===== config.mk =====
export PLATFORM = asap7
export DESIGN_NAME = wb_vmon_write_monitor
export DESIGN_NICKNAME = d
export VERILOG_FILES = /design/src/rtl/wb_vmon_pkg.sv /design/src/rtl/wb_vmon_write_monitor_sel_decode.sv /design/src/rtl/wb_vmon_write_monitor.sv
export SDC_FILE = /design/constraint.sdc
export NUM_CORES = 1
export LEC_CHECK = 0
export BUFFER_PORTS_ARGS = -buffer_cell BUFx2_ASAP7_75t_R
export CAP_MARGIN = 10
export CORE_MARGIN = 3
export CORE_UTILIZATION = 45
export CORNER = BC
export CTS_CLUSTER_DIAMETER = 5
export DETAILED_ROUTE_END_ITERATION = 7
export PLACE_DENSITY = 0.74
export RECOVER_POWER = 100
export SLEW_MARGIN = 20
export SYNTH_ARGS = -nofsm -noshare
export SYNTH_HDL_FRONTEND = slang
export SYNTH_SLANG_ARGS = --single-unit

===== constraint.sdc =====
# times in ps, capacitances in fF
create_clock -name clk_i -period 310 [get_ports clk_i]
set_input_delay 15.5 -clock clk_i [delete_from_list [all_inputs] [get_ports clk_i]]
set_output_delay 15.5 -clock clk_i [all_outputs]
set_load 2 [all_outputs]

===== src/rtl/wb_vmon_pkg.sv =====
// rtl/wb_vmon_pkg.sv - SEL patterns, size codes and message type for the vmon write monitor
package wb_vmon_pkg;

    localparam logic [3:0] SEL_B0 = 4'b0001;
    localparam logic [3:0] SEL_B1 = 4'b0010;
    localparam logic [3:0] SEL_B2 = 4'b0100;
    localparam logic [3:0] SEL_B3 = 4'b1000;
    localparam logic [3:0] SEL_H0 = 4'b0011;
    localparam logic [3:0] SEL_H1 = 4'b1100;
    localparam logic [3:0] SEL_W  = 4'b1111;

    localparam logic [2:0] SZ_1 = 3'd1;
    localparam logic [2:0] SZ_2 = 3'd2;
    localparam logic [2:0] SZ_4 = 3'd4;

    typedef struct packed {
        logic [31:0] data;
        logic [2:0]  size;
    } vmon_msg_t;

endpackage


===== src/rtl/wb_vmon_write_monitor_sel_decode.sv =====
// rtl/wb_vmon_write_monitor_sel_decode.sv - packs byte-lane-selected write data down to byte 0
module wb_vmon_sel_decode
    import wb_vmon_pkg::*;
(
    input  logic [3:0]  sel,
    input  logic [31:0] dat,
    output vmon_msg_t   msg,
    output logic        unsupported
);

    always_comb begin
        msg         = '0;
        unsupported = 1'b0;
        case (sel)
            SEL_B0: begin msg.data = {24'h0, dat[7:0]};   msg.size = SZ_1; end
            SEL_B1: begin msg.data = {24'h0, dat[15:8]};  msg.size = SZ_1; end
            SEL_B2: begin msg.data = {24'h0, dat[23:16]}; msg.size = SZ_1; end
            SEL_B3: begin msg.data = {24'h0, dat[31:24]}; msg.size = SZ_1; end
            SEL_H0: begin msg.data = {16'h0, dat[15:0]};  msg.size = SZ_2; end
            SEL_H1: begin msg.data = {16'h0, dat[31:16]}; msg.size = SZ_2; end
            SEL_W:  begin msg.data = dat;                 msg.size = SZ_4; end
            default: unsupported = 1'b1;
        endcase
    end

endmodule


===== src/rtl/wb_vmon_write_monitor.sv =====
// rtl/wb_vmon_write_monitor.sv - passive Wishbone tap turning mailbox writes into vmon messages
module wb_vmon_write_monitor
    import wb_vmon_pkg::*;
#(
    parameter int                       WB_ADDR_WIDTH = 32,
    parameter int                       WB_DATA_WIDTH = 32,
    parameter logic [WB_ADDR_WIDTH-1:0] ADDRESS       = '0
) (
    input  logic                       clk_i,
    input  logic                       rst_i,
    input  logic [WB_ADDR_WIDTH-1:0]   ADR,
    input  logic [WB_DATA_WIDTH-1:0]   DAT_W,
    input  logic                       CYC,
    input  logic                       ERR,
    input  logic [WB_DATA_WIDTH/8-1:0] SEL,
    input  logic                       STB,
    input  logic                       ACK,
    input  logic                       WE,
    output logic                       msg_valid,
    output logic [31:0]                msg_data,
    output logic [2:0]                 msg_size,
    output logic                       sel_err,
    output logic [31:0]                msg_count
);

    localparam int LSB = $clog2(WB_DATA_WIDTH) - 1;

    generate
        if (WB_DATA_WIDTH != 32) begin : g_bad_width
            $error("wb_vmon_write_monitor supports WB_DATA_WIDTH=32 only");
        end
    endgenerate

    logic        addr_eq;
    logic        hit;
    vmon_msg_t   dec_msg;
    logic        dec_unsupported;
    logic [31:0] merged_data;
    logic        unused_inputs;

    // ERR is deliberately ignored: only ACK-terminated writes count
    assign unused_inputs = ^{ERR, ADR[LSB-1:0]};

    assign addr_eq = (ADR[WB_ADDR_WIDTH-1:LSB] == ADDRESS[WB_ADDR_WIDTH-1:LSB]);
    assign hit     = CYC & STB & ACK & WE & addr_eq;

    wb_vmon_sel_decode u_sel_decode (
        .sel         (SEL),
        .dat         (DAT_W),
        .msg         (dec_msg),
        .unsupported (dec_unsupported)
    );

    // Bytes beyond the message size keep whatever the register held before
    always_comb begin
        merged_data = msg_data;
        for (int b = 0; b < 4; b++) begin
            if (b < int'(dec_msg.size)) begin
                merged_data[8*b +: 8] = dec_msg.data[8*b +: 8];
            end
        end
    end

    always_ff @(posedge clk_i) begin
        if (rst_i) begin
            msg_valid <= 1'b0;
            sel_err   <= 1'b0;
            msg_data  <= '0;
            msg_size  <= '0;
            msg_count <= '0;
        end else begin
            msg_valid <= hit & ~dec_unsupported;
            sel_err   <= hit & dec_unsupported;
            if (hit && !dec_unsupported) begin
                msg_data  <= merged_data;
                msg_size  <= dec_msg.size;
                msg_count <= msg_count + 32'd1;
            end
        end
    end

endmodule


==> impl_results.rst <==
.. list-table::
   :header-rows: 1

   * - Metric
     - Value
   * - Outcome
     - finished, final reports clean
   * - Clk pin slew, worst setup/hold paths
     - 17 ps
   * - Fin. Hold Viols
     - 0
   * - Top cell type by total area after synthesis
     - DFFHQNx1_ASAP7_75t_R
   * - Remaining global-route overflow
     - 0
   * - Leading post-synthesis cells by cell area
     - DFFHQNx1_ASAP7_75t_R 37%, OA211x2_ASAP7_75t_R 7.3%, INVx1_ASAP7_75t_R 6.4%
   * - DRC
     - 0
   * - List of most frequent post-synthesis cells
     - 79 x INVx1_ASAP7_75t_R, 69 x DFFHQNx1_ASAP7_75t_R, 34 x OA211x2_ASAP7_75t_R
   * - Setup WS post-layout
     - 34.8 ps
   * - Leakage power of the design
     - 43.6 nW
   * - Kind of start point of the critical path
     - register
   * - Worst hold path startpoint
     - DAT_W[23]
   * - Count of final setup violators
     - 0
   * - Final Wtd Congestion
     - 0.589
   * - Total of max-cap violations
     - 0
   * - Critical Path Start
     - msg_count[0]
   * - I/O Pins
     - 144
   * - Biggest cell delay along the critical path
     - 53 ps
   * - Mapped Nets
     - 514
   * - Post-Syn Area per Cell
     - 0.123 µm²
   * - Max-slew headroom at the worst pin
     - 0.665
   * - Synthesized flop and latch total
     - 69
   * - Post-Synthesis Cell Area
     - 54.0 µm²
   * - CP Depth
     - 6
   * - Arrival time at the worst endpoint
     - 309 ps
   * - Summed negative setup slack over all endpoints
     - 0 ps
   * - Transition time at the pin with the least slew margin
     - 107 ps
   * - Pre-CTS worst setup slack
     - 41.0 ps
   * - Initial Util
     - 0.470
   * - Power per standard cell area
     - 10600 nW/µm²
   * - Yosys Warn Count
     - 1
   * - Most repeated cell in the gate-level netlist after synthesis
     - INVx1_ASAP7_75t_R
   * - Ys flop type
     - DFFHQNx1_ASAP7_75t_R
   * - Crit-path most repeated cell
     - OR3x1_ASAP7_75t_R
   * - Number of buffers inserted during clock tree synthesis
     - 9
   * - Placement Rows
     - 39
   * - Clock Latency Late Sink
     - 47 ps
   * - Largest driver fanout on the critical path
     - 13
   * - Worst reg-to-reg path cell count
     - 6
   * - Detailed-placement wirelength estimate
     - 1.27 mm
   * - Die Outline Area
     - 287 µm²
   * - First-pass GRT wire length
     - 2.32 mm
   * - Worst voltage drop across the vdd grid
     - 6230 µV
   * - Clock Sink Count
     - 69
   * - Maximum level of the CTS H-tree
     - 3
   * - Global router's overall resource usage
     - 0.0643
   * - Total inserted antenna cells
     - 0
   * - Area of the placeable core
     - 115 µm²
   * - Placed cell count
     - 635
   * - Final net count
     - 666
   * - Critical Path RT
     - 344 ps
   * - Residual antenna-violating net count after detailed routing
     - 0
   * - Chip Width
     - 17.0 µm
   * - Synth cell types
     - 28
   * - Total via count after detailed routing
     - 4677
   * - Area share of the largest cell type after synthesis
     - 0.373
   * - Detailed-router iteration count before antenna repair
     - 4
   * - Count of buffers inserted at the top-level ports
     - 138
   * - Buffers inserted during post-CTS setup optimization
     - 0
   * - Category of the worst setup path capture point
     - register
   * - Asr flop ratio synth
     - 0
   * - Clk_skew
     - 3.15 ps
   * - Vias in the first global route
     - 4355
   * - Drt total wl
     - 1.58 mm
   * - Hold Path Cell Cnt
     - 3
   * - Layout cell share with drive strength beyond 1
     - 0.451
   * - Fillers
     - 591
   * - Final non-filler cell total
     - 674
   * - Area Growth Syn to Fin
     - 26.1%
   * - Category of cells accounting for the largest share of critical-path delay
     - simple AND/OR/NAND/NOR gates
   * - Final core occ
     - 0.593
   * - Post_cts resized
     - 0
   * - Mean number of vias per cell
     - 6.94
   * - Unrepaired setup endpoints after global routing
     - no
   * - Average wire per cell in the routed design
     - 2.35 µm
   * - CP Cell Sequence
     - OR5x1 -> OR3x1 -> OR3x1 -> OR3x1 -> OR3x1 -> AOI21x1
   * - Max Clock Freq
     - 3.63 GHz
   * - Maximum number of buffers from clock root to sink
     - 2
   * - Final number of max-transition violations
     - 0
   * - CTS tree
     - done
   * - Period utilization
     - 0.888
   * - CTS Root Cell
     - BUFx4_ASAP7_75t_R
   * - Worst-path cell with the longest stage delay
     - OR3x1_ASAP7_75t_R
   * - Number of cells produced by synthesis
     - 439
   * - Starting DRC count in detailed routing
     - 224
   * - Fin crit period
     - 275 ps
   * - Sequential area share after synthesis
     - 0.373
   * - Hold Crit Class
     - input pin to register
   * - Reg2Reg Launch Point
     - msg_count[0]
   * - Path type of the worst setup path
     - register to register
   * - Largest net degree at the start of global routing
     - 34
   * - Height of the die
     - 17.0 µm
   * - Critical path buffer and inverter count
     - 0
-- worst reg2reg max path: cells and delay by family, from the launching register on --
kind            cells  stage delay (ps)
simple gates        5              201
flops               1               53
compound gates      1                9
-- per-layer routing --
layer,global-route usage,vias up,wire (µm)
M7,0,-,0
M6,0,0,0
M5,0.0374,0,143
M4,0.0596,89,307
M3,0.111,375,646
M2,0.114,2368,484
M1,-,1845,-
-- state kept, by name (all words and copies together) (netlist names) --
signal	flops
msg_count	32
sel_err	1
msg_data	32
msg_size	3
msg_valid	1
-- cells by family (layout without fill, tap and decap cells) --
group,Yosys count,in the layout,synth area share
flops,69,69,0.373
simple gates,153,153,0.267
buf+inv,106,263,0.117
xor+xnor,3,3,0.00918
compound gates,108,108,0.234
-- cell type report --
cell class              count  area [µm²]  share of cell area
flip-flops and latches     69        20.1               0.296
clock buffers              16        2.43              0.0358
repair buffers            168        12.3               0.180
inverters                  79        3.46              0.0507
well taps                  78        2.27              0.0334
multi-input cells         264        27.5               0.404
-- through the flow --
stage | hold slack, ps | power [mW] | instance area [µm²]
6_report | 1.78 | 0.723 | 68.1
5_1_grt | 0.306 | 0.736 | 68.1
4_1_cts | 0.0673 | 0.723 | 67.9
3_5_place_dp | 39.9 | 0.399 | 64.0
3_3_place_gp | 39.2 | 0.398 | 64.0
2_1_floorplan | 26.6 | 0.375 | 54.0
-- cell usage in the layout (no fill, tap or decap), drive strengths merged, types with 14 or more instances in the layout --
cell      n
AND3     21
AO21     17
BUF     184
DFFHQN   69
INV      79
NAND2    21
NOR2     16
OA21     14
OA211    34
OAI21    14
OR2      18
OR3      27
OR4      26
-- timing repair --
item	in CTS	in global routing
hold buffers	19	4
hold endpoints to repair	24	4
endpoints found under the setup margin	0	0
-- power breakdown --
part	total, mW	switching, mW	internal, mW
Clock	0.330	0.123	0.206
Combinational	0.0588	0.0278	0.0310
Sequential	0.334	0.0000000000119	0.334
Total	0.723	0.151	0.572
-- final timing paths --
kind                        end  slack (ps)
setup reg to reg  msg_count[27]          35
hold reg to reg    msg_count[7]          41
setup / recovery  msg_count[27]          35
hold / removal     msg_data[23]           2
Power figures use the tool's default switching activity.
